===== config.mk =====
export PLATFORM = asap7
export DESIGN_NAME = cache_refill_controller
export DESIGN_NICKNAME = d
export VERILOG_FILES = /design/src/rtl/cache_pkg.sv /design/src/rtl/sat_counter.sv /design/src/rtl/cache_refill_controller.sv
export SDC_FILE = /design/constraint.sdc
export NUM_CORES = 1
export LEC_CHECK = 0
export BUFFER_PORTS_ARGS = -buffer_cell BUFx2_ASAP7_75t_R
export CAP_MARGIN = 10
export CORE_MARGIN = 1
export CORE_UTILIZATION = 48
export CORNER = BC
export CTS_CLUSTER_DIAMETER = 50
export DETAILED_ROUTE_END_ITERATION = 10
export PLACE_DENSITY = 0.79
export SKIP_LAST_GASP = 1
export SYNTH_ARGS = -nofsm -noshare
export SYNTH_HDL_FRONTEND = slang
export SYNTH_SLANG_ARGS = --single-unit

===== constraint.sdc =====
# times in ps, capacitances in fF
create_clock -name clk -period 222 [get_ports clk]
set_input_delay 22.2 -clock clk [delete_from_list [all_inputs] [get_ports clk]]
set_output_delay 22.2 -clock clk [all_outputs]
set_load 2 [all_outputs]

===== src/rtl/cache_pkg.sv =====
// cache_pkg: shared word width, refill FSM encoding and saturating increment
`ifndef WORD_LENGTH
`define WORD_LENGTH 32
`endif
package cache_pkg;
    typedef enum logic [1:0] {IDLE, FILL, DONE} state_t;
    localparam int MAX_CNT_WIDTH = 32;
    function automatic logic [MAX_CNT_WIDTH-1:0] sat_inc(input logic [MAX_CNT_WIDTH-1:0] v, input logic [MAX_CNT_WIDTH-1:0] max);
        return (v == max) ? v : v + 1'b1;
    endfunction
endpackage


===== src/rtl/sat_counter.sv =====
// sat_counter: event counter that sticks at all-ones instead of wrapping
module sat_counter
    import cache_pkg::*;
#(
    parameter int CNT_WIDTH = 16
) (
    input  logic                 clk,
    input  logic                 rst,
    input  logic                 i_inc,
    output logic [CNT_WIDTH-1:0] o_count
);
    localparam logic [MAX_CNT_WIDTH-1:0] MAX = MAX_CNT_WIDTH'({CNT_WIDTH{1'b1}});
    logic [CNT_WIDTH-1:0] r_count;
    assign o_count = r_count;
    // count one event per cycle, holding once the maximum is reached
    always_ff @(posedge clk or posedge rst)
        if (rst) r_count <= '0;
        else if (i_inc) r_count <= CNT_WIDTH'(sat_inc(MAX_CNT_WIDTH'(r_count), MAX));
endmodule


===== src/rtl/cache_refill_controller.sv =====
// cache_refill_controller: serves hits from the cache, refills a whole block from RAM on a miss
`ifndef WORD_LENGTH
`define WORD_LENGTH 32
`endif
module cache_refill_controller
    import cache_pkg::*;
#(
    parameter int WORD_LENGTH = `WORD_LENGTH,
    parameter int ADDR_WIDTH  = 15,
    parameter int BLOCK_WORDS = 4,
    parameter int CNT_WIDTH   = 16
) (
    input  logic                   clk,
    input  logic                   rst,
    input  logic                   req,
    input  logic [ADDR_WIDTH-1:0]  address,
    input  logic                   hit,
    input  logic [WORD_LENGTH-1:0] cache_out,
    input  logic [WORD_LENGTH-1:0] ram_rdata,
    input  logic                   ram_ready,
    output logic                   ram_read,
    output logic [ADDR_WIDTH-1:0]  ram_addr,
    output logic                   cache_write,
    output logic [WORD_LENGTH-1:0] cache_wdata,
    output logic [ADDR_WIDTH-1:0]  cache_waddr,
    output logic [WORD_LENGTH-1:0] mem_out,
    output logic                   mem_valid,
    output logic                   busy,
    output logic [CNT_WIDTH-1:0]   hit_count,
    output logic [CNT_WIDTH-1:0]   miss_count
);
    localparam int OFF = $clog2(BLOCK_WORDS);
    state_t                 r_state;
    logic [ADDR_WIDTH-1:0]  r_addr;
    logic [OFF-1:0]         r_beat;
    logic [WORD_LENGTH-1:0] r_word;
    logic [WORD_LENGTH-1:0] r_mem_out;
    logic                   r_mem_valid;
    logic                   w_fill;
    logic                   w_accept;
    assign w_fill      = r_state == FILL;
    assign w_accept    = r_state == IDLE && req;
    assign busy        = r_state != IDLE;
    assign ram_read    = w_fill;
    assign ram_addr    = w_fill ? {r_addr[ADDR_WIDTH-1:OFF], r_beat} : '0;
    assign cache_write = w_fill && ram_ready;
    assign cache_wdata = cache_write ? ram_rdata : '0;
    assign cache_waddr = cache_write ? ram_addr : '0;
    assign mem_out     = r_mem_out;
    assign mem_valid   = r_mem_valid;
    // accept requests in IDLE, walk the block beat by beat in FILL, return the captured word from DONE
    always_ff @(posedge clk or posedge rst) begin
        if (rst) begin
            r_state     <= IDLE;
            r_addr      <= '0;
            r_beat      <= '0;
            r_word      <= '0;
            r_mem_out   <= '0;
            r_mem_valid <= 1'b0;
        end else begin
            r_mem_valid <= 1'b0;
            case (r_state)
                IDLE: if (req) begin
                    r_addr <= address;
                    if (hit) begin
                        r_mem_out   <= cache_out;
                        r_mem_valid <= 1'b1;
                    end else begin
                        r_state <= FILL;
                        r_beat  <= '0;
                    end
                end
                FILL: if (ram_ready) begin
                    r_beat <= r_beat + 1'b1;
                    if (r_beat == r_addr[OFF-1:0]) r_word <= ram_rdata;
                    if (&r_beat) r_state <= DONE;
                end
                DONE: begin
                    r_mem_out   <= r_word;
                    r_mem_valid <= 1'b1;
                    r_state     <= IDLE;
                end
                default: r_state <= IDLE;
            endcase
        end
    end
    sat_counter #(.CNT_WIDTH(CNT_WIDTH)) u_hit_cnt (
        .clk(clk), .rst(rst), .i_inc(w_accept && hit), .o_count(hit_count)
    );
    sat_counter #(.CNT_WIDTH(CNT_WIDTH)) u_miss_cnt (
        .clk(clk), .rst(rst), .i_inc(w_accept && !hit), .o_count(miss_count)
    );
endmodule

======== After elaboration in Yosys (flattened, before gate mapping) ========
Cells that the tools add are included.
storage, ports and cells
  word-level logic and storage cells ...... 58
  register bits after elaboration ......... 116
cells by class
  reduce and logical (&&, ||, !) cells .... 17
  eq/ne operators ......................... 10
  bitwise gates (word level) .............. 2
  add/subtract/negate cells ............... 3
  mux-type cells .......................... 18
operators with widths
  cell                                                                      count
  32-bit 2-to-1 mux                                                         3
  32-bit case mux with 2 select lines                                       1
  16-bit by 1-bit adder with 16-bit output (second input constant)          2
  16-bit == test (second input constant)                                    2
  15-bit 2-to-1 mux                                                         2
  2-bit 2-to-1 mux                                                          7
  2-bit inequality test (second input constant)                             4
  2-bit case mux with 2 select lines                                        2
  2-bit AND reduction                                                       4
  4-bit AND reduction                                                       2
  3-bit AND reduction                                                       2
  2-bit nonzero test                                                        3
  1-bit logical AND                                                         4
  2-bit by 1-bit adder with 2-bit output (second input constant)            1
  2-bit by 1-bit == test with 1-bit output (second input constant)          1
  2-bit == test                                                             1
  2-bit == test (second input constant)                                     1
  2-bit zero test                                                           1
  1-bit 2-to-1 mux                                                          2
  2-bit by 1-bit inequality test with 1-bit output (second input constant)  1
  1-bit NOT                                                                 2
  1-bit case mux with 2 select lines                                        1
  1-bit zero test                                                           1

======== Longest topological paths before layout ========
Gate-level depths: netlist of run 1.
  depth after elaboration ................. 4
  mapped depth ............................ 7

======== Hierarchy ========
Synthesis of run 1 repeated with hierarchy kept, for this count alone.
unflattened totals
  cells, all modules ...................... 639
  area total of the unflattened synthesis .. 90.950 um^2
modules (own cells, without submodules)
  module                   area each (um^2)  times used  seq. area each (um^2)  cells each
  cache_refill_controller  65.260            1           31.843                 467
  sat_counter              12.845            2           6.065                  86

======== Least setup slack after synthesis of run 1 ========
OpenSTA, ideal clock, no wires.
  path kind ............................... register to register
  start ................................... reg r_state[0]
  end ..................................... reg r_word[11]
  arrival ................................. 182.6 ps
  slack ................................... 24.7 ps
  clock period less this slack ............ 197.3 ps
  data required time ...................... 207.3 ps
  setup time .............................. 14.7 ps
  cell stages (with the launch flop) ...... 7
  path buffers ............................ 3
  path through ............................ DFFASRHQNx1 BUFx2 OR5x1 BUFx3 BUFx3 NAND2x1 OA21x2
on the way
  longest elaborated chain between the ends .. 2
RTL lines
  what                                      RTL line                       RTL
  start, declared                           cache_refill_controller.sv:33  state_t r_state;
  start signal, assigned                    cache_refill_controller.sv:54  r_state <= IDLE;
  start signal, assigned                    cache_refill_controller.sv:69  r_state <= FILL;
  start signal, assigned                    cache_refill_controller.sv:76  if (&r_beat) r_state <= DONE;
  2-bit by 1-bit == test with 1-bit output  cache_refill_controller.sv:62  case (r_state)
  3-bit AND reduction (no line)             --
  end signal, assigned                      cache_refill_controller.sv:75  if (r_beat == r_addr[OFF-1:0]) r_word <= ram_rdata;
  end, declared                             cache_refill_controller.sv:36  logic [WORD_LENGTH-1:0] r_word;
No other way between the ends.
A chain may end at the register's enable or synchronous reset.

======== Final worst setup path of run 1 ========
  start ................................... reg r_state[1]
  end ..................................... out cache_wdata[0]
on the way
  longest elaborated chain between the ends .. 3
RTL lines
  what                                      RTL line                       RTL
  2-bit by 1-bit == test with 1-bit output  cache_refill_controller.sv:41  assign w_fill = r_state == FILL;
  1-bit logical AND                         cache_refill_controller.sv:46  assign cache_write = w_fill && ram_ready;
  32-bit 2-to-1 mux                         cache_refill_controller.sv:47  assign cache_wdata = cache_write ? ram_rdata : '0;
  end, declared                             cache_refill_controller.sv:24  output logic [WORD_LENGTH-1:0] cache_wdata,
No other way between the ends.

==> results of run 1 <==
==> kinds of logic after synthesis <==
family / count (synthesis) / share of synthesized area, %
simple gates: 194 / 20.7
compound gates: 123 / 16.0
buf+inv: 120 / 7.30
flops: 116 / 50.9
xor+xnor: 27 / 5.06
other cells: 1 / 0.0506
==> routing by layer <==
metal	track usage, %	up-vias
M7	0	-
M6	0	0
M5	4.30	2
M4	4.53	133
M3	22.2	669
M2	25.3	4197
M1	-	2873
==> worst paths after layout <==
path	depth (start not counted)	slack (ps)	startpoint	end
hold reg to reg	1	38	r_word[31]	mem_out[31]
setup reg to reg	7	3	r_state[1]	mem_out[6]
max in group asynchronous	6	140	rst	u_miss_cnt.o_count[9]
min in group asynchronous	5	17	rst	mem_out[28]
hold / removal	4	3	ram_rdata[24]	r_word[24]
setup / recovery	6	-10	r_state[1]	cache_wdata[0]
==> final cells by class <==
| class | instances | area share [%] |
|---|---|---|
| repair buffers | 438 | 25.9 |
| flip-flops and latches | 116 | 32.9 |
| inverters | 90 | 3.02 |
| multi-input cells | 344 | 28.3 |
| tie cells | 116 | 3.80 |
| well taps | 98 | 2.14 |
| repair inverters | 1 | 0.0654 |
| clock buffers | 27 | 3.76 |
| clock inverters | 2 | 0.109 |
==> layout by cell type (no fill, tap or decap), types with 6 or more instances in the layout <==
cell type,Yosys,final
AND2x2,37,23
AND2x4,0,14
AND3x1,6,6
AO21x1,8,8
AO221x1,10,10
AO32x1,15,15
AOI21x1,25,25
BUFx10,0,16
BUFx2,23,376
BUFx3,6,37
BUFx6f,0,25
BUFx8,0,6
DFFASRHQNx1,116,116
INVx1,88,87
NAND2x1,61,60
NOR2x1,41,28
NOR2x2,0,13
OA211x2,9,9
OA21x2,50,50
OR3x1,13,12
OR4x1,20,20
OR5x1,9,8
TIEHIx1,1,116
XNOR2x2,22,22
==> stage by stage <==
stage,setup WS (ps),cell area [sq um],std cells
CTS,-14.2,130,1210
global placement,21.4,110,999
floorplan,24.7,91.5,696
detailed placement,17.0,110,999
global route,-17.0,134,1232
finish,-9.84,134,1232
==> repair_timing <==
item / CTS / global route
setup buffers: 10 / 1
gates cloned: 2 / 1
hold endpoints to repair: 100 / 22
setup endpoints to repair: 62 / 73
resized for setup: 40 / 69
hold buffers: 170 / 21
pin swaps: 6 / 10
==> registers in the layout, indices dropped and copies added, names as in the netlist <==
name and flops:
mem_out 32, u_hit_cnt.o_count 16, r_beat 2, u_miss_cnt.o_count 16, r_state 2, mem_valid 1, r_word 32, r_addr 15
==> tightest hold or removal path, delay by kind of cell <==
| family | cells | cell delay, ps |
|---|---|---|
| AO/OA/AOI/OAI | 1 | 16 |
| buffers and inverters | 3 | 37 |
==> report_power, final <==
group	switching [mW]	internal [mW]
registers	0.277	1.20
clock network	0.313	0.621
logic	0.979	1.12
total	1.57	2.94
==> summary.md, run 1 <==
| Metric | Value |
|---|---|
| Starting Density | approximately half |
| WHS | between 3 and 4 ps |
| Hold WC Path Type | in -> reg |
| Critical path type | reg -> out |
| PortBufs | ~210 |
| Synth top area share | just over 50% |
| Die X | 15.4 um |
| First-pass GRT wire length | 3550 um |
| Most frequent cell after synthesis | DFFASRHQNx1 |
| Total Routing Usage GR | 11.4% |
| Setup tns final | -311 ps |
| Layout area overhead | 54.6% |
| M2 Wirelength | 785 um |
| Final nets | roughly 1200 |
| CTS tree | built |
| FF/Latch Area | 44.0 sq um |
| Routed wl M3 | 1190 um |
| Pwr/cell area | 33700 nW/um^2 |
| Yosys reg bits | 116 |
| Crit-path leading delay family | simple AND/OR/NAND/NOR gates |
| Critical Path, Cell by Cell | INVx3 -> OR3x2 -> INVx4 -> BUFx6f -> AND2x2 -> BUFx3 |
| Status | complete, but fails checks |
| Global route total overflow | 0 |
| Slew Viols, Final | 0 |
| Largest cells by area after synthesis | DFFASRHQNx1 51%, NAND2x1 6.2%, OA21x2 5.9% |
| Rows | 49 |
| Setup Viol. Count Final | 61 |
| Violated checks | negative setup slack |
| Max-cap violations | 0 |
| Tmin final | between 200 and 250 ps |
| Post-synth top flop | DFFASRHQNx1 |
| Syn Inst Count | between 500 and 600 |
| Skew-Pair Late Insertion Delay | 60 ps |
| Fin util | between 70% and 80% |
| Ys async rst share | 100% |
| Slew @ Worst Pin | 77.7 ps |
| Final wirelength | 2380 um |
| Filler instances | 812 |
| Drt pass-1 iters | 4 |
| Ant. Diodes | 0 |
| DP Wirelength | 1450 um |
| Maximum buffer depth of the clock tree | 2 |
| DR vias/cell | 6.39 |
| Unrepaired setup endpoints after global routing | true |
| Yosys warnings | 1 |
| Mapped Area | 86.5 sq um |
| Via count | 7874 |
| M4 routed WL | slightly below 300 um |
| Max stage delay on crit path | 48 ps |
| Worst Skew | 3.42 ps |
| Root Driver | BUFx4 |
| VDD IR-drop max | 10.4 mV |
| Pin count of the biggest net entering global routing | between 40 and 50 |
| Netlist cell types | 30 |
| Fin crit share | 104% |
| Relative slew slack | 75.7% |
| Post-synthesis sequential area ratio | approximately half |
| DRC | 0 |
| Core area | 177 sq um |
| Crit-path max FO | 4 |
| Total clock sinks | around 120 |
| CP bufs+invs | 4 |
| WL/cell | ~1.9 um |
| Crit end category | output port |
| Synth top cells by count | 116 x DFFASRHQNx1, 88 x INVx1, 61 x NAND2x1 |
| Setup ws final | -9.84 ps |
| Post-route ant nets | 0 |
| CP Data Arrival Time | 210 ps |
| Synth Area per Inst | about 0.15 sq um |
| Critical Path Start Type | flop |
| Fmax achieved | about 4300 MHz |
| Cell taking the most area after synthesis | DFFASRHQNx1 |
| LEAKAGE | between 70 and 80 nW |
| Fin. Hold Viols | 0 |
| Total Power | 4.51 mW |
| Die area | 238 sq um |
| CTS clk-pin slew, worst paths | around 10 ps |
| Slowest cell on crit path | DFFASRHQNx1 |
| Layout cell share with drive strength beyond 1 | 53.9% |
| I/O pin cnt | 214 |
| Die Y | approximately 15 um |
| Htree depth | 4 |
| Area of the multi-input gates | 37.8 sq um |
| Drt initial violations | 179 |
| Gp weighted congestion | approximately 0.58 |
| Critical Path RT | 200 ps |
| Total CTS buffers | 17 |
| Vias in the first global route | between 7000 and 8000 |
(Power assumes the default switching activity.)
==> inputs of run 2 (changes only) <==
BUFFER_PORTS_ARGS = -buffer_cell BUFx3_ASAP7_75t_R   (was -buffer_cell BUFx2_ASAP7_75t_R)
PLACE_DENSITY = 0.87   (was 0.79)
==> summary.md, run 2 (synthesized netlist as in run 1, its figures left out) <==
| Metric | Value |
|---|---|
| Relative slew slack | a little under three quarters |
| I/O pin cnt | 214 |
| Vias in the first global route | ~7600 |
| Crit end category | output port |
| CTS clk-pin slew, worst paths | a little under 10 ps |
| Slowest cell on crit path | DFFASRHQNx1 |
| Violated checks | negative setup slack |
| Htree depth | 4 |
| Fmax achieved | around 4200 MHz |
| Gp weighted congestion | approximately 0.6 |
| Max stage delay on crit path | 45 ps |
| Skew-Pair Late Insertion Delay | 62 ps |
| VDD IR-drop max | 9.99 mV |
| Worst Skew | 4.42 ps |
| Global route total overflow | 0 |
| Critical Path RT | 200 ps |
| Layout area overhead | 60.3% |
| WL/cell | 2.06 um |
| Unrepaired setup endpoints after global routing | true |
| Status | complete, but fails checks |
| Max-cap violations | 0 |
| R2R Path Start | r_state[1] |
| Setup WS pre-CTS | 18.5 ps |
| DP Wirelength | 1510 um |
| Crit. Startpoint | r_state[1] |
| Fin crit share | 108% |
| PortBufs | 213 |
| Setup Viol. Count Final | between 40 and 50 |
| Ant. Diodes | 0 |
| Finished Cell Area | 139 sq um |
| Worst r2r dst | r_word[17] |
| Commonest non-fill, non-tap cell in the layout | BUFx3 |
| Maximum buffer depth of the clock tree | 2 |
| Total Routing Usage GR | 12.7% |
| Rows | 49 |
| Drt initial violations | around 240 |
| Die Y | 15.4 um |
| Die X | 15.4 um |
| Most frequent cells in the layout | 211 x BUFx3, 206 x BUFx2, 116 x DFFASRHQNx1, 116 x TIEHIx1, 86 x INVx1 |
| Final wirelength | 2580 um |
| Crit-path max FO | 8 |
| Total CTS buffers | 17 |
| Pwr/cell area | 34500 nW/um^2 |
| First-pass GRT wire length | 3900 um |
| CP Data Arrival Time | 218 ps |
| Critical path type | reg -> out |
| Die area | 238 sq um |
| Critical Path Most Common Cell | BUFx6f |
| Placed cell areas | 113 sq um |
| Drt pass-1 iters | 4 |
| Total clock sinks | 116 |
| Hold WC Path Type | in -> async |
| Pin count of the biggest net entering global routing | 36 |
| CTS tree | built |
| Setup ws final | -18.5 ps |
| R2r setup slk | slightly below 9 ps |
| Critical Path Start Type | flop |
| Final nets | 1225 |
| LEAKAGE | 79.9 nW |
| Starting Density | between 40% and 50% |
| Via count | around 8000 |
| R2R cell count | 8 |
| Fin. Hold Viols | 0 |
| Core area | about 180 sq um |
| DR vias/cell | 6.35 |
| Layout cell share with drive strength beyond 1 | 54.2% |
| Tmin final | 241 ps |
| Slew @ Worst Pin | 90.5 ps |
| Root Driver | BUFx4 |
| Slew Viols, Final | 0 |
| Fin util | 78.3% |
| Post-route ant nets | 0 |
| Critical Path, Cell by Cell | BUFx6f -> INVx4 -> OR3x2 -> BUFx6f -> BUFx12f -> NOR2x2 -> BUFx3 |
| DRC | 0 |
-- run 2: cell types whose count changed in the layout (fill, tap and decap cells not counted), moves of 8 or more --
cell    delta
BUFx2    -170
AND2x2     -8
BUFx6f     +9
AND2x4     +8
BUFx3    +174
-- run 2: what timing repair did --
item / in CTS / in global routing
cloned: 6 / 2
hold endpoints to repair: 100 / 8
hold buffers: 195 / 8
resized for setup: 66 / 46
setup endpoints to repair: 62 / 63
pin swaps: 7 / 14
setup buffers: 8 / 1
-- run 2: critical path: cells and delay by family, from the launching register on --
kind | cells | cell delay, ps
AND/OR/NAND/NOR | 2 | 35
flip-flops | 1 | 45
buffers and inverters | 5 | 70
-- run 2: power by group --
group | switching, mW | internal (mW) | leakage, nW
clock network | 0.337 | 0.653 | 5.12
logic | 1.04 | 1.28 | 61.1
registers | 0.278 | 1.20 | 13.7
total | 1.65 | 3.13 | 79.9
-- run 2: how the worst max path moves through the flow --
| stage | to | slack [ps] | cells after the start |
|---|---|---|---|
| detailed placement | mem_out[14] | 18 | 5 |
| floorplan | r_word[11] | 25 | 6 |
| finish | cache_waddr[8] | -19 | 7 |
| global route | cache_waddr[7] | -24 | 7 |
| CTS | cache_wdata[9] | -16 | 7 |
| global placement | mem_out[28] | 22 | 6 |
-- run 2: through the flow --
step | hold slack, ps | TNS (ps) | total power [mW] | cells
floorplan | 27.1 | 0 | 2.69 | 696
global placement | 37.7 | 0 | 3.30 | 1000
detailed placement | 37.7 | 0 | 3.32 | 1000
CTS | 0.0475 | -646 | 4.66 | 1241
global route | -0.202 | -954 | 4.91 | 1252
finish | 2.09 | -645 | 4.79 | 1252
-- run 2: layer usage --
metal	up-vias	wire length, um	track usage [%]
M1	2909	-	-
M2	4231	779	26.2
M3	694	1350	26.8
M4	117	346	5.14
M5	0	105	4.00
M6	0	0	0
M7	-	0	0
-- run 2: final cells by class --
cell class	instances	area [sq um]
Sequential cell	116	44.0
Timing Repair Buffer	450	38.6
Fill cell	715	38.5
Multi-Input combinational cell	344	37.9
Clock buffer	27	5.16
Tie cell	116	5.07
Inverter	90	4.08
Tap cell	98	2.86
Timing Repair inverter	6	0.656
Clock inverter	5	0.379
==> inputs of run 3 (changes only) <==
ABC_CLOCK_PERIOD_IN_PS = 230   (was unset)
CORE_UTILIZATION = 53   (was 48)
PLACE_DENSITY = 0.9   (was 0.87)
SYNTH_HIERARCHICAL = 1   (was unset)
SYNTH_MINIMUM_KEEP_SIZE = 0   (was unset)
clock period = 230 ps   (was 222 ps; I/O delays follow)
==> summary.md, run 3 <==
| Metric | Value |
|---|---|
| Die X | 15.1 um |
| CTS clk-pin slew, worst paths | 11 ps |
| Slowest cell on crit path | DFFASRHQNx1 |
| Htree depth | 4 |
| Crit end category | output port |
| Status | complete, but fails checks |
| Critical Path Most Common Cell | INVx2 |
| Maximum buffer depth of the clock tree | 2 |
| Fin crit share | 101% |
| WHS | 1.70 ps |
| Setup tns final | -9.39 ps |
| Layout cell share with drive strength beyond 1 | between 50% and 60% |
| Commonest non-fill, non-tap cell in the layout | BUFx3 |
| VDD IR-drop max | 9.72 mV |
| Largest cells by area after synthesis | DFFASRHQNx1 48%, INVx1 5.4%, OA21x2 5.3% |
| First-pass GRT wire length | 3880 um |
| Die area | 228 sq um |
| Root Driver | BUFx4 |
| Drt initial violations | ~150 |
| Cell taking the most area after synthesis | DFFASRHQNx1 |
| Yosys warnings | 34 |
| Sw Share | 34.6% |
| Rows | 48 |
| Reg power frac | a little under a third |
| Via count | between 8000 and 9000 |
| Most frequent cell after synthesis | DFFASRHQNx1 |
| Pin count of the biggest net entering global routing | 47 |
| Skew-Pair Late Insertion Delay | 61 ps |
| Worst Skew | 3.83 ps |
| Total clock sinks | 116 |
| Crit-path max FO | 4 |
| Post-synth top flop | DFFASRHQNx1 |
| Critical Path RT | 207 ps |
| Starting Density | 53.7% |
| Synth Area per Inst | 0.142 sq um |
| Fmax achieved | 4320 MHz |
| CP Data Arrival Time | 209 ps |
| PortBufs | between 200 and 250 |
| Ys async rst share | 100% |
| Hold WC Path Type | in -> reg |
| Unrepaired setup endpoints after global routing | true |
| Tmin final | roughly 230 ps |
| Vias in the first global route | 7981 |
| Pwr/cell area | 35300 nW/um^2 |
| Die Y | 15.1 um |
| CTS tree | built |
| Fin. Hold Viols | 0 |
| DRC | 0 |
| Core area | about 170 sq um |
| Relative slew slack | approximately 62% |
| Setup Viol. Count Final | 14 |
| Mapped Area | 91.0 sq um |
| Total Routing Usage GR | 13.3% |
| Slew @ Worst Pin | around 120 ps |
| CP bufs+invs | 5 |
| Filler instances | 640 |
| DR vias/cell | 6.42 |
| Critical Path Start Type | flop |
| Setup ws final | -1.54 ps |
| Synth top cells by count | 116 x DFFASRHQNx1, 112 x INVx1, 48 x NAND2x1 |
| WL/cell | 2.05 um |
| Max-cap violations | 0 |
| Total CTS buffers | 17 |
| Violated checks | negative setup slack |
| DP Wirelength | 1540 um |
| Netlist cell types | 29 |
| Gate power share | a little under half |
| Internal power | ~3.2 mW |
| Drt pass-1 iters | 4 |
| Clock Power Share | 21.1% |
| Max stage delay on crit path | ~45 ps |
| Post-synthesis sequential area ratio | 48.3% |
| Global route total overflow | 0 |
| I/O pin cnt | 214 |
| Critical path type | reg -> out |
| Most frequent cells in the layout | 226 x BUFx3, 186 x BUFx2, 116 x DFFASRHQNx1, 116 x TIEHIx1, 110 x INVx1 |
| P_sw | 1.72 mW |
| LEAKAGE | 84.5 nW |
| Critical Path, Cell by Cell | INVx2 -> OR3x1 -> INVx2 -> BUFx6f -> BUFx4f -> AND2x4 -> BUFx3 |
| Layout area overhead | 54.5% |
| Final nets | 1258 |
| Syn Inst Count | approximately 640 |
| Yosys reg bits | between 100 and 150 |
| Gp weighted congestion | 0.593 |
| Ant. Diodes | 0 |
| Final wirelength | 2630 um |
| Synth top area share | 48.3% |
| Post-route ant nets | 0 |
| Slew Viols, Final | 0 |
| Crit-path leading delay family | buffers and inverters |
## run 3: changes by cell type in the layout (fill, tap and decap cells not counted), sizes merged, moves of 7 or more
cell / delta
OR3: +30
OA211: +25
INV: +17
AO32: -15
NAND2: -12
AOI21: +11
AO221: -10
BUF: -7
OR4: -7
## run 3: per-layer routing
metal / routed length, um / share of wire [%] / global-route usage [%] / vias to the layer above
M1: - / - / - / 2989
M2: 745 / 28 / 24.9 / 4409
M3: 1440 / 55 / 29.6 / 684
M4: 291 / 11 / 4.59 / 153
M5: 150 / 5.7 / 5.83 / 0
M6: 0 / 0 / 0 / 0
M7: 0 / 0 / 0 / -
## run 3: cell families after synthesis
group / Yosys count / share of synthesized area [%]
AO/OA/AOI/OAI: 124 / 15.1
buffers and inverters: 153 / 9.63
AND/OR/NAND/NOR: 215 / 21.5
XOR/XNOR: 28 / 5.26
flip-flops: 116 / 48.3
other: 3 / 0.144
## run 3: timing repair
| item | in CTS | in global routing |
|---|---|---|
| endpoints found under the hold margin | 131 | 14 |
| pin swaps | 2 | 10 |
| resized for setup | 20 | 58 |
| cloned | 2 | 2 |
| hold buffers | 172 | 14 |
| setup endpoints to repair | 62 | 54 |
| setup buffers | 13 | 6 |
## run 3: worst register-to-register path, stage by stage (launching register included)
cell	delay, ps
DFFASRHQNx1	49
XOR2x2	25
OR5x2	41
BUFx6f	26
NAND2x1	35
OA21x2	19
BUFx2	13
## run 3: power by group through the flow
stage                     clock network, mW  logic, mW  registers (mW)
final                                  1.05       2.35            1.56
after global routing                   1.07       2.43            1.58
after CTS                              1.05       2.19            1.55
after detailed placement                  0       1.93            1.57
after global placement                    0       1.91            1.56
after floorplan                           0       1.33            1.54
## run 3: path summary, 6_finish.rpt
| check | startpoint | to | slack [ps] | depth (start not counted) |
|---|---|---|---|---|
| worst max-delay path | r_state[1] | cache_wdata[17] | -2 | 7 |
| min in group asynchronous | rst | r_word[29] | 2 | 4 |
| worst min-delay path | cache_out[22] | mem_out[22] | 2 | 5 |
| worst max register to register | r_beat[1] | r_word[2] | 8 | 6 |
| max in group asynchronous | rst | mem_out[17] | 166 | 5 |
| worst min register to register | mem_out[20] | mem_out[20] | 40 | 1 |
## run 3: area by class of cell
type,instances,area (sq um),area share (%)
clock buffer,29,5.93,4.22
clock inverter,3,0.219,0.156
inverter,115,5.12,3.64
multi-input combinational,367,39.5,28.1
sequential,116,44.0,31.3
tap,96,2.80,1.99
tie,116,5.07,3.61
timing repair buffer,441,37.9,27.0
## run 3: through the flow
step	area, sq um	cells	power [mW]	utilization (%)	setup WS, ps
floorplan	95.9	752	2.87	-	12.2
global placement	116	1043	3.47	68.3	30.6
detailed placement	116	1043	3.50	68.3	28.6
CTS	136	1262	4.79	80.4	-1.54
global route	141	1283	5.09	83.0	-8.31
finish	141	1283	4.97	83.0	-1.54
